==> config.mk <==
export PLATFORM = ihp-sg13g2
export DESIGN_NAME = sad_select_sequencer_flat
export DESIGN_NICKNAME = d
export VERILOG_FILES = /design/src/rtl/sad_select_sequencer_if.sv /design/src/rtl/sad_select_sequencer.sv /design/src/flat_wrapper.sv
export SDC_FILE = /design/constraint.sdc
export NUM_CORES = 1
export LEC_CHECK = 0
export ABC_AREA = 1
export BUFFER_PORTS_ARGS = -buffer_cell sg13g2_buf_2
export CORE_MARGIN = 20
export CORE_UTILIZATION = 45
export CTS_BUF_LIST = sg13g2_buf_8 sg13g2_buf_16
export DETAILED_ROUTE_END_ITERATION = 10
export PLACE_DENSITY_LB_ADDON = 0.15
export SETUP_SLACK_MARGIN = 0.02
export SLEW_MARGIN = 20
export SYNTH_ARGS = -nofsm -noshare
export SYNTH_HDL_FRONTEND = slang
export SYNTH_SLANG_ARGS = --single-unit
==> constraint.sdc <==
create_clock -name clk -period 5.31 [get_ports clk]
set_clock_uncertainty 0.1 [all_clocks]
set_input_delay 1.062 -clock clk [delete_from_list [all_inputs] [get_ports clk]]
set_output_delay 1.062 -clock clk [all_outputs]
set_load 0.03 [all_outputs]
==> src/rtl/sad_select_sequencer_if.sv <==
// SAD select sequencer bus: start/capture inputs plus
// register-file write, winner and status outputs.
interface sad_select_sequencer_if #(
    parameter int DATA_W  = 32,
    parameter int NUM_SAD = 8,
    parameter int IDX_W   = 3
);
    logic                        start;
    logic                        find_max;
    logic [NUM_SAD*DATA_W-1:0]   sad_in;
    logic                        busy;
    logic                        stall_req;
    logic                        sad_we;
    logic [IDX_W-1:0]            sad_waddr;
    logic [DATA_W-1:0]           sad_wdata;
    logic                        min_we;
    logic [DATA_W-1:0]           best_value;
    logic [IDX_W-1:0]            best_index;
    logic                        done;

    modport master (
        output start, find_max, sad_in,
        input  busy, stall_req, sad_we, sad_waddr, sad_wdata,
        input  min_we, best_value, best_index, done
    );

    modport slave (
        input  start, find_max, sad_in,
        output busy, stall_req, sad_we, sad_waddr, sad_wdata,
        output min_we, best_value, best_index, done
    );
endinterface

==> src/rtl/sad_select_sequencer.sv <==
// Captures NUM_SAD SAD results, writes them out one per cycle
// and tracks the min/max winner while holding the pipeline.
module sad_select_sequencer #(
    parameter int DATA_W  = 32,
    parameter int NUM_SAD = 8,
    parameter int IDX_W   = 3
) (
    input  logic                  clk,
    input  logic                  rst,
    sad_select_sequencer_if.slave bus
);
    typedef enum logic [1:0] {
        IDLE = 2'd0,
        SCAN = 2'd1,
        DONE = 2'd2
    } state_t;

    localparam logic [IDX_W-1:0] LAST = IDX_W'(NUM_SAD - 1);

    state_t            r_state;
    state_t            w_next;
    logic [DATA_W-1:0] r_buf [NUM_SAD];
    logic [IDX_W-1:0]  r_cnt;
    logic              r_max;
    logic [DATA_W-1:0] r_best_val;
    logic [IDX_W-1:0]  r_best_idx;

    logic [DATA_W-1:0] w_cur;
    logic              w_better;
    logic              w_last;

    assign w_cur    = r_buf[r_cnt];
    assign w_last   = (r_cnt == LAST);
    // Strict compare so an equal later value never displaces an earlier one
    assign w_better = r_max ? (w_cur > r_best_val) : (w_cur < r_best_val);

    always_ff @(posedge clk) begin
        if (rst) begin
            r_state <= IDLE;
        end else begin
            r_state <= w_next;
        end
    end

    always_comb begin
        w_next         = r_state;
        bus.busy       = 1'b0;
        bus.stall_req  = 1'b0;
        bus.sad_we     = 1'b0;
        bus.sad_waddr  = '0;
        bus.sad_wdata  = '0;
        bus.min_we     = 1'b0;
        bus.done       = 1'b0;
        unique case (r_state)
            IDLE: begin
                if (bus.start) w_next = SCAN;
            end
            SCAN: begin
                bus.busy      = 1'b1;
                bus.stall_req = 1'b1;
                bus.sad_we    = 1'b1;
                bus.sad_waddr = r_cnt;
                bus.sad_wdata = w_cur;
                if (w_last) w_next = DONE;
            end
            DONE: begin
                bus.busy      = 1'b1;
                bus.stall_req = 1'b1;
                bus.min_we    = 1'b1;
                bus.done      = 1'b1;
                w_next        = IDLE;
            end
            default: w_next = IDLE;
        endcase
    end

    always_ff @(posedge clk) begin
        if (rst) begin
            for (int k = 0; k < NUM_SAD; k++) r_buf[k] <= '0;
            r_cnt      <= '0;
            r_max      <= 1'b0;
            r_best_val <= '0;
            r_best_idx <= '0;
        end else begin
            unique case (r_state)
                IDLE: begin
                    if (bus.start) begin
                        for (int k = 0; k < NUM_SAD; k++)
                            r_buf[k] <= bus.sad_in[k*DATA_W +: DATA_W];
                        r_max <= bus.find_max;
                        r_cnt <= '0;
                    end
                end
                SCAN: begin
                    if (!w_last) r_cnt <= r_cnt + 1'b1;
                    if (r_cnt == '0 || w_better) begin
                        r_best_val <= w_cur;
                        r_best_idx <= r_cnt;
                    end
                end
                default: ;
            endcase
        end
    end

    assign bus.best_value = r_best_val;
    assign bus.best_index = r_best_idx;
endmodule

==> src/flat_wrapper.sv <==
// flat-port wrapper written by rule: the top's interface ports become plain ports
module sad_select_sequencer_flat 
#(
    parameter int DATA_W  = 32,
    parameter int NUM_SAD = 8,
    parameter int IDX_W   = 3
)
  (clk, rst, bus_start, bus_find_max, bus_sad_in, bus_busy, bus_stall_req, bus_sad_we, bus_sad_waddr, bus_sad_wdata, bus_min_we, bus_best_value, bus_best_index, bus_done);
  sad_select_sequencer_if #(.DATA_W(DATA_W), .NUM_SAD(NUM_SAD), .IDX_W(IDX_W)) bus_i ();
  input  logic clk;
  input  logic rst;
  input wire logic [$bits(bus_i.start)-1:0] bus_start;
  input wire logic [$bits(bus_i.find_max)-1:0] bus_find_max;
  input wire logic [$bits(bus_i.sad_in)-1:0] bus_sad_in;
  output wire logic [$bits(bus_i.busy)-1:0] bus_busy;
  output wire logic [$bits(bus_i.stall_req)-1:0] bus_stall_req;
  output wire logic [$bits(bus_i.sad_we)-1:0] bus_sad_we;
  output wire logic [$bits(bus_i.sad_waddr)-1:0] bus_sad_waddr;
  output wire logic [$bits(bus_i.sad_wdata)-1:0] bus_sad_wdata;
  output wire logic [$bits(bus_i.min_we)-1:0] bus_min_we;
  output wire logic [$bits(bus_i.best_value)-1:0] bus_best_value;
  output wire logic [$bits(bus_i.best_index)-1:0] bus_best_index;
  output wire logic [$bits(bus_i.done)-1:0] bus_done;
  assign bus_i.start = bus_start;
  assign bus_i.find_max = bus_find_max;
  assign bus_i.sad_in = bus_sad_in;
  assign bus_busy = bus_i.busy;
  assign bus_stall_req = bus_i.stall_req;
  assign bus_sad_we = bus_i.sad_we;
  assign bus_sad_waddr = bus_i.sad_waddr;
  assign bus_sad_wdata = bus_i.sad_wdata;
  assign bus_min_we = bus_i.min_we;
  assign bus_best_value = bus_i.best_value;
  assign bus_best_index = bus_i.best_index;
  assign bus_done = bus_i.done;
  sad_select_sequencer #(.DATA_W(DATA_W), .NUM_SAD(NUM_SAD), .IDX_W(IDX_W)) u_core (.clk(clk), .rst(rst), .bus(bus_i));
endmodule
## After elaboration in Yosys (flattened, before gate mapping)

Memories as Yosys holds them, arrays and structs flattened. A register that Yosys moved wholly into a read port is not among the register bits.
Index checks and enable logic that the tools add are counted.
W data, S select, Z words.

- Register bits: 41
- Bits in latches: 0
- Memory bits (writable): 256
- Memory bits (read-only): 0
- Bits of input ports: 260
- Memories kept: 1

Memory list:

| memory | words | width | read ports | clocked after memory_dff | wr ports | line | RTL |
|---|---|---|---|---|---|---|---|
| u_core.r_buf | 8 | 32 | 1 | 1 | 8 | sad_select_sequencer.sv:22 | `logic [DATA_W-1:0] r_buf [NUM_SAD];` |

- $add $sub $neg: 1
- Multipliers: 0
- Divide/modulo/power cells: 0
- $lt $le $gt $ge: 2
- Equal/unequal tests: 6
- Shift operators: 0
- Muxes and demuxes: 28
- Bitwise operators: 8
- Reduce and logical (&&, ||, !) cells: 9

Operator list:

| cell | count |
|---|---|
| $mux W32 | 9 |
| $gt A32 B32 Y1 | 1 |
| $lt A32 B32 Y1 | 1 |
| $mux W3 | 5 |
| $mux W1 | 10 |
| $or A1 B1 Y1 | 8 |
| $pmux W3 S2 | 1 |
| $reduce_and A2 Y1 | 3 |
| $mux W2 | 2 |
| $ne A2 B2 Y1 const B | 2 |
| $pmux W2 S2 | 1 |
| $add A3 B1 Y3 const B | 1 |
| $eq A3 B3 Y1 const B | 1 |
| $logic_not A3 Y1 | 1 |
| $reduce_and A3 Y1 | 1 |
| $eq A2 B1 Y1 const B | 1 |
| $eq A2 B2 Y1 const B | 1 |
| $logic_not A2 Y1 | 1 |
| $ne A2 B1 Y1 const B | 1 |
| $reduce_bool A2 Y1 | 1 |
| $reduce_or A2 Y1 | 1 |
| $logic_or A1 B1 Y1 | 1 |

## Depth between registers and ports, before layout

Gate-level depths: netlist of the first run.

- Depth after elaboration: 5
- Mapped depth: 27
- Depth with buffers taken out: 23

## Least setup slack after synthesis of the first run

OpenSTA, ideal clock, no wires.

- Kind: reg-to-output
- Start point: register with a tool-made name
- End point: output bus_sad_wdata[25]
- Arrival time: 1019 ps
- Required time: 4148 ps
- Path slack: 3129 ps
- Stages on the path, launching flop included: 11
- Buffers on the path: 4
- Cells stage by stage: dfrbpq_1 -> buf_16 -> inv_16 -> buf_16 -> buf_16 -> buf_16 -> a21oi_1 -> o21ai_1 -> nand3_1 -> nand2_1 -> nor2_1

RTL lines:

| element | line | RTL |
|---|---|---|
| to (decl) | flat_wrapper.sv:19 | `output wire logic [$bits(bus_i.sad_wdata)-1:0] bus_sad_wdata;` |

==> impl.org, run 1 <==
** Global routing
- The first global-routing pass estimated between 100000 and 150000 µm of wire.
- Gr busiest metal :: Metal2
- After global routing the overflow that remains totals 0.
- Entering global routing, the biggest net connects 9 pins.
- For this run, global-route usage on Metal3 was measured as 0.1705.
- The initial antenna violation count came to 0.
- The via count of the first global-routing pass was ~15000.
- GRT Util Overall :: 0.1083
- In the global route stage, Metal2 resource usage came out at 0.2691.
- For this run, global-route usage on Metal4 was measured as 0.003770.

** STA
- Final Critical Period :: roughly 3600 ps
- After routing, the total negative slack on setup checks comes to 0 ps.
- The tightest hold path in the finished design has a slack of slightly below 200 ps.
- Dividing the final minimum period by the clock period gives 0.6737.
- Static timing analysis puts the maximum clock frequency at between 0.2 and 0.3 GHz.
- Unrepaired setup endpoints after global routing :: no
- The count of final hold-check violations was 0.
- The max-fanout violation count is 0.
- The count of pins over their slew limit is 0.
- Setup violations remaining at the end of the flow were counted as 0.
- Worst-margin pin slew :: ~710 ps
- Headroom to the max-slew limit came out at 0.7158.

** Die
- Placeable core region :: 63470 µm²
- For this configuration, the core starts out at a cell density of 0.4601.
- The floorplan step defined a die boundary enclosing a little under 90000 µm².
- After floorplanning, the core was divided into 66 placement rows.
- Die height :: slightly below 300 µm
- The flow inserted 0 tap cells.
- Measured along the x axis, the die boundary spans a little under 300 µm.
- Number of primary I/O pins :: between 300 and 400

** Power
- Power density of the placed cells :: approximately 160 nW/µm²
- In this run the static leakage power is 1891 nW.
- Maximum ir drop on the vdd rail :: between 5 and 6 mV

** Worst setup path
- The critical path is of the reg -> out type.
- Critical path startpoint category :: flop
- Maximum fanout along the worst path :: 8
- Measured in cells, the most critical reg-to-reg path has a length of 29.
- STA classifies the critical path endpoint as a primary output.
- Worst path required time :: 4150 ps
- In this run the register-to-register setup slack is ~1800 ps.
- The endpoint identified for the worst register-to-register timing path is u_core.bus.best_value[16].
- Data arrival at the endpoint of the critical path :: 2420 ps

** Drt
- The detailed router finished its first iteration with 751 violations.
- Once detail routing completed, the nets flagged for antenna violations numbered 0.
- Dividing the detail-routed via count by the number of cells gives 5.307.
- First-pass iteration count of the detailed router :: 5
- After detailed routing, the average wire length per cell comes to 26.50 µm.
- The final layout contains routed wiring with a total length of ~73000 µm.
- In the routed design, unresolved DRC markers number 0.
- Routed via count :: roughly 15000

** Yosys
- Cell area after synthesis :: between 20000 and 30000 µm²
- The largest total area in the synthesized netlist belongs to sg13g2_dfrbpq_1.
- The share of synthesized area in the top cell type comes to 0.5032.
- In this run, distinct cell masters in the synthesized netlist total 32.
- Sequential area share after synthesis :: 0.5032
- After synthesis the netlist holds a flip-flop and latch count of 300.
- Sorting the synthesized cells by area gives the leading types as sg13g2_dfrbpq_1 (50%), sg13g2_nand2_1 (14%), sg13g2_o21ai_1 (9.3%).
- Mean cell area of the mapped netlist :: about 14 µm²
- Number of instances in the synthesized netlist :: ~2000
- For this run, the number of Yosys warnings is 1.

** Clock network
- Cts repair resizes :: 0
- The number of clock buffers added by TritonCTS is 47.
- The H-tree was split into 3 levels.
- The tree built by TritonCTS fans out to 300 sinks.
- TritonCTS built the clock tree.
- Clock slew at the register clock pins of the worst setup and hold paths :: 30 ps
- Post-CTS setup buffer count :: 0
- Root buffer cell :: sg13g2_buf_8
- Later-pin clock latency in the skew report :: about 320 ps
- CTS Hold Buffers Added :: 0
- The clock passes through at most 3 buffers.

** Layout
- The finished layout holds roughly 2800 standard cells, fillers aside.
- Share of post-route cells with drive strength above 1 :: 0.1806
- Final antenna diode count :: 0
- Final core utilization :: 0.5661
- P&R area growth vs syn :: 23.02%
- Number of nets at the end of the flow :: between 3000 and 4000
- Fill cells in the final layout number roughly 3600.

** Worst hold path
- End point of the most critical hold path :: u_core.r_buf[0][30]
- Worst min-delay path class :: reg -> reg
- Number of cells on the worst hold path :: 2
- In this run the most critical hold path is launched from u_core.r_buf[0][30].

** Placed design
- Count of buffers inserted at the top-level ports :: ~330
- After legalization and detailed placement, the total HPWL measured roughly 60000 µm.
- At the end of routability-driven placement, the weighted congestion stood at between 0.5 and 0.6.
- In this run, placement finished with an instance count of 2713.

** Run
- Max-cap violations in this run came to 0.

** Status
- Result of the run :: complete, no violations
## layout by cell type (no fill, tap or decap)
cell | synthesis | layout
sg13g2_nand4_1 | 1 | 1
sg13g2_o21ai_1 | 300 | 300
sg13g2_nand3b_1 | 6 | 6
sg13g2_a21oi_2 | 2 | 2
sg13g2_nand2b_1 | 5 | 5
sg13g2_buf_8 | 19 | 9
sg13g2_nor4_1 | 1 | 1
sg13g2_dfrbpq_1 | 300 | 300
sg13g2_and3_1 | 1 | 1
sg13g2_or2_1 | 4 | 4
sg13g2_nor2_2 | 68 | 68
sg13g2_nand3_1 | 196 | 196
sg13g2_inv_1 | 281 | 281
sg13g2_nand2_2 | 34 | 34
sg13g2_buf_2 | 10 | 335
sg13g2_buf_1 | 74 | 177
sg13g2_a21oi_1 | 51 | 51
sg13g2_buf_16 | 12 | 40
sg13g2_nor3_1 | 3 | 3
sg13g2_and2_1 | 7 | 7
sg13g2_a221oi_1 | 4 | 4
sg13g2_nand2_1 | 544 | 544
sg13g2_inv_16 | 1 | 1
sg13g2_nor2_1 | 77 | 77
sg13g2_inv_8 | 2 | 2
sg13g2_tiehi | 1 | 300
sg13g2_nor2b_2 | 2 | 2
sg13g2_inv_2 | 4 | 4
sg13g2_nor4_2 | 1 | 1
sg13g2_xnor2_1 | 2 | 2
sg13g2_inv_4 | 0 | 1
sg13g2_nor2b_1 | 4 | 4
## report_power, final
group | total, W | switching, W | internal, W
Clock | 0.00189 | 0.000673 | 0.00122
Sequential | 0.00329 | 0.0000452 | 0.00325
Combinational | 0.000608 | 0.000395 | 0.000212
## worst max path at each step
stage               from                   endpoint  slack, ps  depth (start not counted)
global placement    flop  u_core.bus.best_value[26]       1960                         25
global route        flop  u_core.bus.best_value[16]       1400                         29
CTS                 flop           bus_sad_wdata[0]       1700                         12
finish              flop           bus_sad_wdata[0]       1730                         12
floorplan           flop          bus_sad_wdata[25]       3130                         10
detailed placement  flop  u_core.bus.best_value[16]       1800                         29
## per-stage QoR
| step | area, µm² | total power (W) | setup slack (ps) |
|---|---|---|---|
| 2_1_floorplan | 31370 | 0.003699 | 3129 |
| 3_3_place_gp | 33890 | 0.003909 | 1956 |
| 3_5_place_dp | 33890 | 0.003921 | 1802 |
| 4_1_cts | 35930 | 0.005806 | 1703 |
| 5_1_grt | 35930 | 0.005962 | 1402 |
| 6_report | 35930 | 0.005791 | 1733 |
## synthesized netlist by cell type, drive strengths merged
library cell    n
nor2b           6
dfrbpq        300
a221oi          4
or2             4
tiehi           1
and3            1
buf           128
and2            7
nor2          145
inv           288
a21oi          53
nor4            2
nor3            3
nand3         196
o21ai         300
xnor2           2
nand2b          5
nand2         578
nand3b          6
nand4           1
## metal layers
metal / up-vias / wire, µm
Metal3: 341 / 32190
Metal2: 6548 / 38410
Metal4: 6 / 2588
Metal1: 7769 / -
Metal5: - / 40
## sequential cells by signal, indices dropped and copies added (netlist names), named ones only
signal / count
u_core.r_buf: 256
u_core.r_state: 2
u_core.r_cnt: 3
u_core.bus.best_value: 32
u_core.bus.best_index: 3
u_core.r_max: 1
## kinds of logic after synthesis
family | synth area share
simple gates | 0.2658
buf+inv | 0.1177
compound gates | 0.1120
flops | 0.5032
xor+xnor | 0.0009940
other cells | 0.0002485
## layout make-up
cell class	instances	area, µm²	area share
Sequential cell	300	14700	0.4091
Timing Repair Buffer	512	4324	0.1203
Tie cell	300	2177	0.06060
Clock buffer	49	2027	0.05641
Multi-Input combinational cell	1313	11060	0.3079
Clock inverter	1	10.89	0.0003030
Inverter	288	1629	0.04535
## worst max-delay path: stages, from the launching register on
cell,delay [ps]
sg13g2_dfrbpq_1,290
sg13g2_buf_1,210
sg13g2_buf_1,200
sg13g2_buf_1,210
sg13g2_buf_1,200
sg13g2_buf_1,190
sg13g2_buf_1,190
sg13g2_nand2_1,100
sg13g2_nand3_1,60
sg13g2_nand3_1,80
sg13g2_nand2_1,150
sg13g2_nor2_1,90
sg13g2_buf_2,130
Power figures use the tool's default switching activity.
==> run 2: changes to the inputs <==
--- a/config.mk
+++ b/config.mk
@@ -5,7 +5,7 @@
 export SDC_FILE = /design/constraint.sdc
 export NUM_CORES = 1
 export LEC_CHECK = 0
-export ABC_AREA = 1
+export ABC_AREA = 0
 export BUFFER_PORTS_ARGS = -buffer_cell sg13g2_buf_2
 export CORE_MARGIN = 20
 export CORE_UTILIZATION = 45
==> constraint.sdc (replaced) <==
create_clock -name clk -period 3.1 [get_ports clk]
set_clock_uncertainty 0.1 [all_clocks]
set_input_delay 0.62 -clock clk [delete_from_list [all_inputs] [get_ports clk]]
set_output_delay 0.62 -clock clk [all_outputs]
set_load 0.03 [all_outputs]
==> run 2 against run 1 <==
Against the previous run:
- die area fell by 6.5%
- via count fell by 20%
- core utilization rose by 1.1 points
- register-to-register slack got worse by 1500 ps
- first-iteration DRC count fell by 33%
- area after synthesis fell by 7.4%
- clock power rose by 70%
==> impl.org, run 2 <==
** Yosys
- Number of instances in the synthesized netlist :: 1385 (was 2030)
- The primary flip-flop cell chosen by synthesis mapping is sg13g2_dfrbpq_1 (unchanged).
- The fraction of post-synthesis cell area in the top cell type by area is 0.5439 (was 0.5032).
- The count of different cell masters after synthesis came to 37 (was 32).
- Cell type with the highest aggregate area in the netlist :: sg13g2_dfrbpq_1 (unchanged)
- Most instantiated cells after synthesis: sg13g2_dfrbpq_1 (300), sg13g2_inv_1 (281), sg13g2_a22oi_1 (266), sg13g2_mux2_1 (83), sg13g2_buf_1 (75) (was sg13g2_nand2_1 (544), sg13g2_dfrbpq_1 (300), sg13g2_o21ai_1 (300), sg13g2_inv_1 (281), sg13g2_nand3_1 (196)).
- Total number of yosys warnings :: 1 (unchanged)
- The library cell with the highest instance count after synthesis is sg13g2_dfrbpq_1 (was sg13g2_nand2_1).
- Flip-flop and latch count after synthesis :: 300 (unchanged)
- The share of synthesized area occupied by flip-flops and latches is 0.5439 (was 0.5032).
- The summed instance area of the synthesized netlist came to 27030 µm² (was 29200 µm²).
- The average cell area after synthesis is 19.52 µm² (was 14.39 µm²).
- Most area-consuming cells after synthesis: sg13g2_dfrbpq_1 (54%), sg13g2_a22oi_1 (11%), sg13g2_mux4_1 (8.0%) (was sg13g2_dfrbpq_1 (50%), sg13g2_nand2_1 (14%), sg13g2_o21ai_1 (9.3%)).

** Layout
- The layout cell share with drive strength beyond 1 was 0.2042 (was 0.1806).
- The diode insertion count for antenna repair came to 0 (unchanged).
- Area taken by flip-flops and latches :: 14700 µm² (about the same)
- The number of flip-flops in the largest register was 256 (unchanged).
- Finished layout cell area :: 34180 µm² (was 35930 µm²)
- The area of combinational cells with multiple inputs is 9429 µm² (was 11060 µm²).
- Commonest non-fill, non-tap cell in the layout :: sg13g2_buf_2 (was sg13g2_nand2_1)
- Register with the most flip-flops :: u_core.r_buf (unchanged)
- Most used cells in the layout excluding fill and tap cells: sg13g2_buf_2 (365), sg13g2_tiehi (300), sg13g2_dfrbpq_1 (299) (was sg13g2_nand2_1 (544), sg13g2_buf_2 (335), sg13g2_o21ai_1 (300), sg13g2_dfrbpq_1 (300), sg13g2_tiehi (300)).
- P&R area growth vs syn :: 26.46% (was 23.02%)
- The final layout net count was 2379 (was 3022).
- The count of fill cells added during filler insertion was 3142 (was 3633).

** Worst setup path
- Kind of end point of the critical path :: flop (was primary output)
- Worst path required time :: 3190 ps (was 4150 ps)
- Path type of the worst setup path :: reg -> reg (was reg -> out)
- The endpoint arrival time on the critical path was 2950 ps (was 2420 ps).
- The internal reg-to-reg setup slack came to 240 ps (was 1750 ps).
- The largest fanout of any net on the critical path was 8 (unchanged).
- The capturing point of the worst reg2reg path was u_core.bus.best_value[29] (was u_core.bus.best_value[16]).
- The type of element launching the critical path was a flop (unchanged).
- Cells on worst reg2reg path :: 12 (was 29)

** STA
- The max-fanout violation count is 0 (unchanged).
- The total of endpoints with negative setup slack in the final report came to 0 (unchanged).
- The count of pins over their slew limit came to 0 (unchanged).
- Relative slew slack :: 0.6427 (was 0.7158)
- Final Critical Period :: between 2000 and 3000 ps
- Share of the clock period used by the worst path after layout :: 0.9235
- The setup TNS was 0 ps (unchanged).
- Static timing analysis puts the maximum clock frequency at roughly 0.35 GHz.
- Unrepaired setup endpoints after global routing :: no (unchanged)
- The slew of the pin with the lowest slew margin is 895.8 ps (was 712.5 ps).
- Hold violation count in the final report :: 0 (unchanged)

** Drt
- The number of DRC markers after the initial detailed-route iteration is 505 (was 751).
- Post-detailed-route via-to-cell ratio :: 5.517 (was 5.307)
- The total number of vias was 11695 (was 14664).
- The antenna violation net count after detailed routing came to 0 (unchanged).
- The detailed-route DRC error count was 0 (unchanged).
- The total detailed-routing wirelength was 66320 µm (was 73230 µm).
- The number of detailed-route iterations in the first pass came to 4 (was 5).
- Mean routed wirelength per cell :: 31.28 µm (was 26.50 µm)

** Global routing
- The global-route wire length before repair came to 95730 µm (was 107900 µm).
- The total global-route track usage is 0.1047 (was 0.1083).
- The pin count of the biggest net entering global routing is 9 (unchanged).
- Congestion Overflow GR :: 0 (unchanged)
- Via count of the first global-routing pass :: 12572 (was 15202)
- The initial antenna violation count was 0 (unchanged).

** Worst hold path
- The sink of the worst hold path is u_core.r_buf[4][15] (was u_core.r_buf[0][30]).
- Worst min-delay path class :: reg -> reg (unchanged)
- Number of cells on the worst hold path :: 2 (unchanged)
- The worst min-delay path startpoint was u_core.r_buf[4][15] (was u_core.r_buf[0][30]).

** Die
- The floorplan core area was 59220 µm² (was 63470 µm²).
- Count of inserted tapcells :: 0 (unchanged)
- Initial cell density of the core :: 0.4564 (was 0.4601)
- The die boundary height came to 285.1 µm (was 294.8 µm).
- The area of the die came to 81270 µm² (was 86880 µm²).
- Number of core rows :: 64 (was 66)
- Number of primary I/O pins :: 335 (unchanged)
- The die width came to 285.1 µm (was 294.8 µm).

** Run
- MaxCap Viol Count :: 0 (unchanged)

** Clock network
- TritonCTS clock tree :: done (unchanged)
- The insertion delay to the later sink of the worst-skew pair is 310 ps (was 320 ps).
- Root buffer cell :: sg13g2_buf_8 (unchanged)
- Post-CTS setup buffer count :: 0 (unchanged)
- The number of CTS-inserted buffers was 47 (unchanged).
- The H-tree depth was 3 (unchanged).
- The largest buffer count on any clock path was 3 (unchanged).
- CTS sink cnt :: 300 (unchanged)
- Clock slew at the register clock pins of the worst setup and hold paths :: 30 ps (about the same)

** Status
- Result of the run: complete, no violations (unchanged).

** Power
- The cell leakage power is 1764 nW (was 1891 nW).
- The power per cell area came to 285.6 nW/µm² (was 161.2 nW/µm²).
- Maximum ir drop on the vdd rail :: 3.721 mV (was 5.240 mV)

** Placed design
- The number of port buffers was 334 (unchanged).
- The post-detailed-placement cell area was 32140 µm² (was 33890 µm²).
- Final weighted congestion in routability-driven placement :: 0.5640 (was 0.5667)
- The HPWL reported at the end of detailed placement came to 55410 µm (was 60530 µm).
-- run 2: per-stage QoR --
step	hold slack, ps	setup WS [ps]	total power (W)	util	instances
floorplan	191.7	863.6	0.006267	-	1684
global placement	202.5	251.2	0.006565	0.5427	2070
detailed placement	207.6	190.3	0.006578	0.5427	2070
CTS	215.8	199.0	0.009794	0.5771	2120
global route	225.0	30.87	0.01003	0.5772	2120
finish	215.6	237.2	0.009762	0.5772	2120
-- run 2: report_power, final --
part / internal, W / switching [W] / total (W)
logic: 0.000448 / 0.000479 / 0.000927
registers: 0.00551 / 0.000101 / 0.00562
clock network: 0.00208 / 0.00113 / 0.00322
-- run 2: cell type report --
cell class,instances,share of cell area
clock buffers,49,0.05929
clock inverters,1,0.0003185
inverters,282,0.04507
multi-input cells,699,0.2759
flip-flops and latches,300,0.4300
tie cells,300,0.06370
repair buffers,489,0.1257
-- run 2: worst max-delay path by stage --
stage                                     end  cells after the start
global placement    u_core.bus.best_value[29]                     14
global route        u_core.bus.best_value[22]                     15
floorplan           u_core.bus.best_value[20]                     15
CTS                 u_core.bus.best_value[29]                     14
detailed placement  u_core.bus.best_value[29]                     14
finish              u_core.bus.best_value[29]                     12
-- run 2: what timing repair did --
action                                  4_1_cts  5_1_grt
hold buffers                                  0        0
endpoints found under the setup margin        0        7
gates resized for setup                       0        2
-- run 2: critical path: stages, from the launching register on --
cell             delay, ps
sg13g2_dfrbpq_1        260
sg13g2_buf_1           320
sg13g2_mux4_1          350
sg13g2_mux2_2          190
sg13g2_xnor2_1         130
sg13g2_nor4_2          140
sg13g2_nand3b_1        170
sg13g2_or4_1           240
sg13g2_and4_1          100
sg13g2_a221oi_1        180
sg13g2_buf_2           190
sg13g2_buf_2           180
sg13g2_mux2_1          190
-- run 2: kinds of logic after synthesis --
family,after synthesis,synth area share
compound gates,314,0.1247
xor+xnor,27,0.01450
buf+inv,385,0.1072
flops,300,0.5439
mux,143,0.1383
other cells,1,0.0002686
simple gates,215,0.07105
-- run 2: metal layers --
metal / track usage / wire length (µm)
Metal2: 0.2350 / 32200
Metal3: 0.1869 / 32560
Metal4: 0.001439 / 1559
Metal5: 0 / 0
==> run 3: changes to the inputs <==
--- a/config.mk
+++ b/config.mk
@@ -7,6 +7,7 @@
 export LEC_CHECK = 0
 export ABC_AREA = 0
 export BUFFER_PORTS_ARGS = -buffer_cell sg13g2_buf_2
+export CORE_ASPECT_RATIO = 0.75
 export CORE_MARGIN = 20
 export CORE_UTILIZATION = 45
 export CTS_BUF_LIST = sg13g2_buf_8 sg13g2_buf_16
==> run 3 against run 2 <==
Against the previous run:
- sequential cell count unchanged
- highest routed layer unchanged
- critical path type unchanged
- clock power up 8.1%
- maximum frequency up 0.37%
- combinational power up 1%
- clock-buffer cell count unchanged
- first-iteration DRC count up 9.9%
- total power up 2.8%
- cell count about the same
- largest power group unchanged
- worst hold slack worse by 2.9 ps
- sequential power about the same
==> impl.org, run 3 (synthesis results as in run 2) <==
** Worst setup path
- Cell with the largest stage delay on the worst path :: sg13g2_dfrbpq_1 (was sg13g2_mux4_1)
- The type of the worst setup path was reg -> reg (unchanged).
- The family with the most delay on the worst path was buffers and inverters (was multiplexers).
- The endpoint arrival time on the critical path was 2900 ps (was 2950 ps).
- Cell-by-cell trace of the critical path: buf_2 -> buf_1 -> mux4_1 -> mux2_1 -> xor2_1 -> nor4_2 -> nand4_1 -> or4_1 -> nand2_1 -> nor2_1 -> a221oi_1 -> buf_2 -> buf_2 -> mux2_1 (was buf_1 -> mux4_1 -> mux2_2 -> xnor2_1 -> nor4_2 -> nand3b_1 -> or4_1 -> and4_1 -> a221oi_1 -> buf_2 -> buf_2 -> mux2_1).
- Kind of end point of the critical path :: flop (unchanged)
- Worst setup slack for register-to-register paths :: 250 ps (was 240 ps)
- Critical path startpoint category :: flop (unchanged)
- The capturing point of the worst reg2reg path is u_core.bus.best_value[24] (was u_core.bus.best_value[29]).
- Highest cell delay on the worst timing path :: 310 ps (was 350 ps)
- The critical path buffer and inverter count was 4 (was 3).
- The data required time at the worst endpoint is 3140 ps (was 3190 ps).
- The worst-case reg-to-reg path depth came to 14 (was 12).
- The most repeated library cell on the critical path is sg13g2_buf_2 (unchanged).
- Maximum fanout along the worst path :: 8 (unchanged)

** Drt
- The post-detailed-route wirelength per cell was 31.60 µm (was 31.28 µm).
- First-pass iteration count of the detailed router :: 4 (unchanged)
- The detailed-route DRC error count was 0 (unchanged).
- The number of vias per cell after detailed routing came to 5.508 (was 5.517).
- Routed via count :: 11688 (was 11695)
- Number of DRC violations after detailed-routing iteration 0 :: 555 (was 505)
- The total detailed-routing wirelength came to 67060 µm (was 66320 µm).
- Routed Antenna Nets :: 0 (unchanged)

** STA
- Unrepaired setup endpoints after global routing :: no (unchanged)
- The relative max-transition margin is 0.6893 (was 0.6427).
- Slew Limit Fails :: 0 (unchanged)
- The highest clock rate came to 0.3506 GHz (was 0.3493 GHz).
- The time the final worst path needs with I/O delays and setup is 2852 ps (was 2863 ps).
- The setup TNS is 0 ps (unchanged).
- The max-fanout violation count came to 0 (unchanged).
- The total of endpoints with negative setup slack in the final report was 0 (unchanged).
- Worst-margin pin slew :: 779.1 ps (was 895.8 ps)
- Worst hold margin :: 212.7 ps (was 215.6 ps)
- The post-route clock period utilization is 0.9200 (was 0.9235).
- The worst setup margin was 247.9 ps (was 237.2 ps).
- The count of final hold-check violations was 0 (unchanged).

** Layout
- The most common cell after layout, fill and taps aside is sg13g2_buf_2 (unchanged).
- The diode insertion count for antenna repair was 0 (unchanged).
- Register with the most flip-flops :: u_core.r_buf (unchanged)
- The synthesis-to-finish area growth came to 27.54% (was 26.46%).
- Share of post-route cells with drive strength above 1 :: 0.2026 (was 0.2042)
- Most used cells in the layout excluding fill and tap cells :: sg13g2_buf_2 (351), sg13g2_tiehi (300), sg13g2_dfrbpq_1 (299) (was sg13g2_buf_2 (365), sg13g2_tiehi (300), sg13g2_dfrbpq_1 (299))
- Number of nets at the end of the flow :: 2381 (was 2379)
- Max FFs per register :: 256 (unchanged)
- The count of fill cells added during filler insertion was 3140 (was 3142).

** Clock network
- The number of post-CTS setup repair buffers is 0 (unchanged).
- H-tree level count :: 3 (unchanged)
- Maximum buffer depth of the clock tree :: 3 (unchanged)
- Root buffer cell :: sg13g2_buf_16 (was sg13g2_buf_8)
- CTS sink cnt :: 300 (unchanged)
- The CTS clock-pin slew for the worst setup and hold paths is 30 ps (about the same).
- The insertion delay to the later sink of the worst-skew pair came to 270 ps (was 310 ps).
- TritonCTS clock tree :: done (unchanged)
- Inserted Clock Buffers :: 47 (unchanged)

** Die
- Number of core rows :: 55 (was 64)
- Placeable core region :: 58780 µm² (was 59220 µm²)
- The initial cell density of the core was 0.4599 (was 0.4564).
- The die width came to 323.0 µm (was 285.1 µm).
- The number of top-level pins is 335 (unchanged).
- The number of well taps was 0 (unchanged).
- Die Footprint :: 81470 µm² (was 81270 µm²)
- The die boundary height is 252.2 µm (was 285.1 µm).

** Global routing
- The global-route wire length before repair is 97410 µm (was 95730 µm).
- GRT Util Overall :: 0.1054 (was 0.1047)
- Congestion Overflow GR :: 0 (unchanged)
- The pin count of the biggest net entering global routing was 9 (unchanged).
- Via count of the first global-routing pass :: 12793 (was 12572)
- Antenna violations before repair :: 0 (unchanged)

** Worst hold path
- The cell depth of the worst hold path was 2 (unchanged).
- Hold Startpoint :: u_core.r_buf[1][4] (was u_core.r_buf[4][15])
- The sink of the worst hold path is u_core.r_buf[1][4] (was u_core.r_buf[4][15]).
- The kind of path behind the tightest hold check is reg -> reg (unchanged).

** Placed design
- HPWL reported at the end of detailed placement :: 56000 µm (was 55410 µm)
- Final weighted congestion in routability-driven placement :: 0.5530 (was 0.5640)
- The number of port buffers came to 334 (unchanged).
- The pre-CTS worst setup slack is 137.1 ps (was 190.3 ps).

** Power
- Leakage :: 1718 nW (was 1764 nW)
- Maximum ir drop on the vdd rail :: 10.54 mV (was 3.721 mV)
- The power per cell area is 291.2 nW/µm² (was 285.6 nW/µm²).
- Total chip power :: 0.01004 W (was 0.009762 W)

** Status
- Result of the run: complete, no violations (unchanged).

** Run
- MaxCap Viol Count :: 0 (unchanged)
## run 3: changes by cell type in the layout (fill, tap and decap cells not counted)
cell | before | now
sg13g2_buf_2 | 365 | 351
sg13g2_buf_1 | 117 | 122
sg13g2_buf_16 | 40 | 49
sg13g2_buf_4 | 3 | 11
sg13g2_buf_8 | 13 | 7
## run 3: worst max path at each step
stage	startpoint	endpoint	slack (ps)	depth (start not counted)
3_5_place_dp	flop	u_core.bus.best_value[27]	140	14
5_1_grt	flop	u_core.bus.best_value[31]	60	14
6_report	flop	u_core.bus.best_value[24]	250	14
2_1_floorplan	flop	u_core.bus.best_value[20]	860	15
3_3_place_gp	flop	u_core.bus.best_value[31]	220	14
4_1_cts	flop	u_core.bus.best_value[27]	120	14
## run 3: report_power, final
part	internal [W]	total (W)	switching, W
clock	0.00230	0.00348	0.00118
combinational	0.000452	0.000937	0.000485
sequential	0.00552	0.00562	0.000103
total	0.00827	0.0100	0.00176
## run 3: layout make-up
| class | instances | area (µm²) | area share |
|---|---|---|---|
| multi-input combinational | 699 | 9429 | 0.2735 |
| inverter | 282 | 1540 | 0.04468 |
| timing repair buffer | 491 | 4394 | 0.1275 |
| clock inverter | 1 | 10.89 | 0.0003158 |
| sequential | 300 | 14700 | 0.4264 |
| tie | 300 | 2177 | 0.06316 |
| clock buffer | 49 | 2223 | 0.06447 |
## run 3: timing repair
| item | in CTS | in global routing |
|---|---|---|
| gates resized for setup | 0 | 6 |
| hold buffers | 0 | 0 |
| endpoints found under the setup margin | 0 | 26 |
## run 3: worst register-to-register path, stage delays in order (launching register included)
cell	delay, ps
sg13g2_dfrbpq_1	310
sg13g2_buf_2	200
sg13g2_buf_1	200
sg13g2_mux4_1	180
sg13g2_mux2_1	180
sg13g2_xor2_1	130
sg13g2_nor4_2	240
sg13g2_nand4_1	160
sg13g2_or4_1	200
sg13g2_nand2_1	70
sg13g2_nor2_1	60
sg13g2_a221oi_1	160
sg13g2_buf_2	180
sg13g2_buf_2	170
sg13g2_mux2_1	180
## run 3: metrics by stage
stage / instances / instance area (µm²) / util
after global placement: 2072 / 32230 / 0.5483
after detailed placement: 2072 / 32230 / 0.5483
after floorplan: 1684 / 29200 / -
final: 2122 / 34470 / 0.5865
after global routing: 2122 / 34470 / 0.5865
after CTS: 2122 / 34460 / 0.5863
## run 3: per-layer routing
| metal | vias up | routed length (µm) | GRT usage | part of all wire |
|---|---|---|---|---|
| Metal1 | 6249 | - | - | - |
| Metal2 | 5331 | 32140 | 0.2271 | 0.48 |
| Metal3 | 108 | 34060 | 0.1964 | 0.51 |
| Metal4 | 0 | 859 | 0 | 0.013 |
| Metal5 | - | 0 | 0 | 0 |
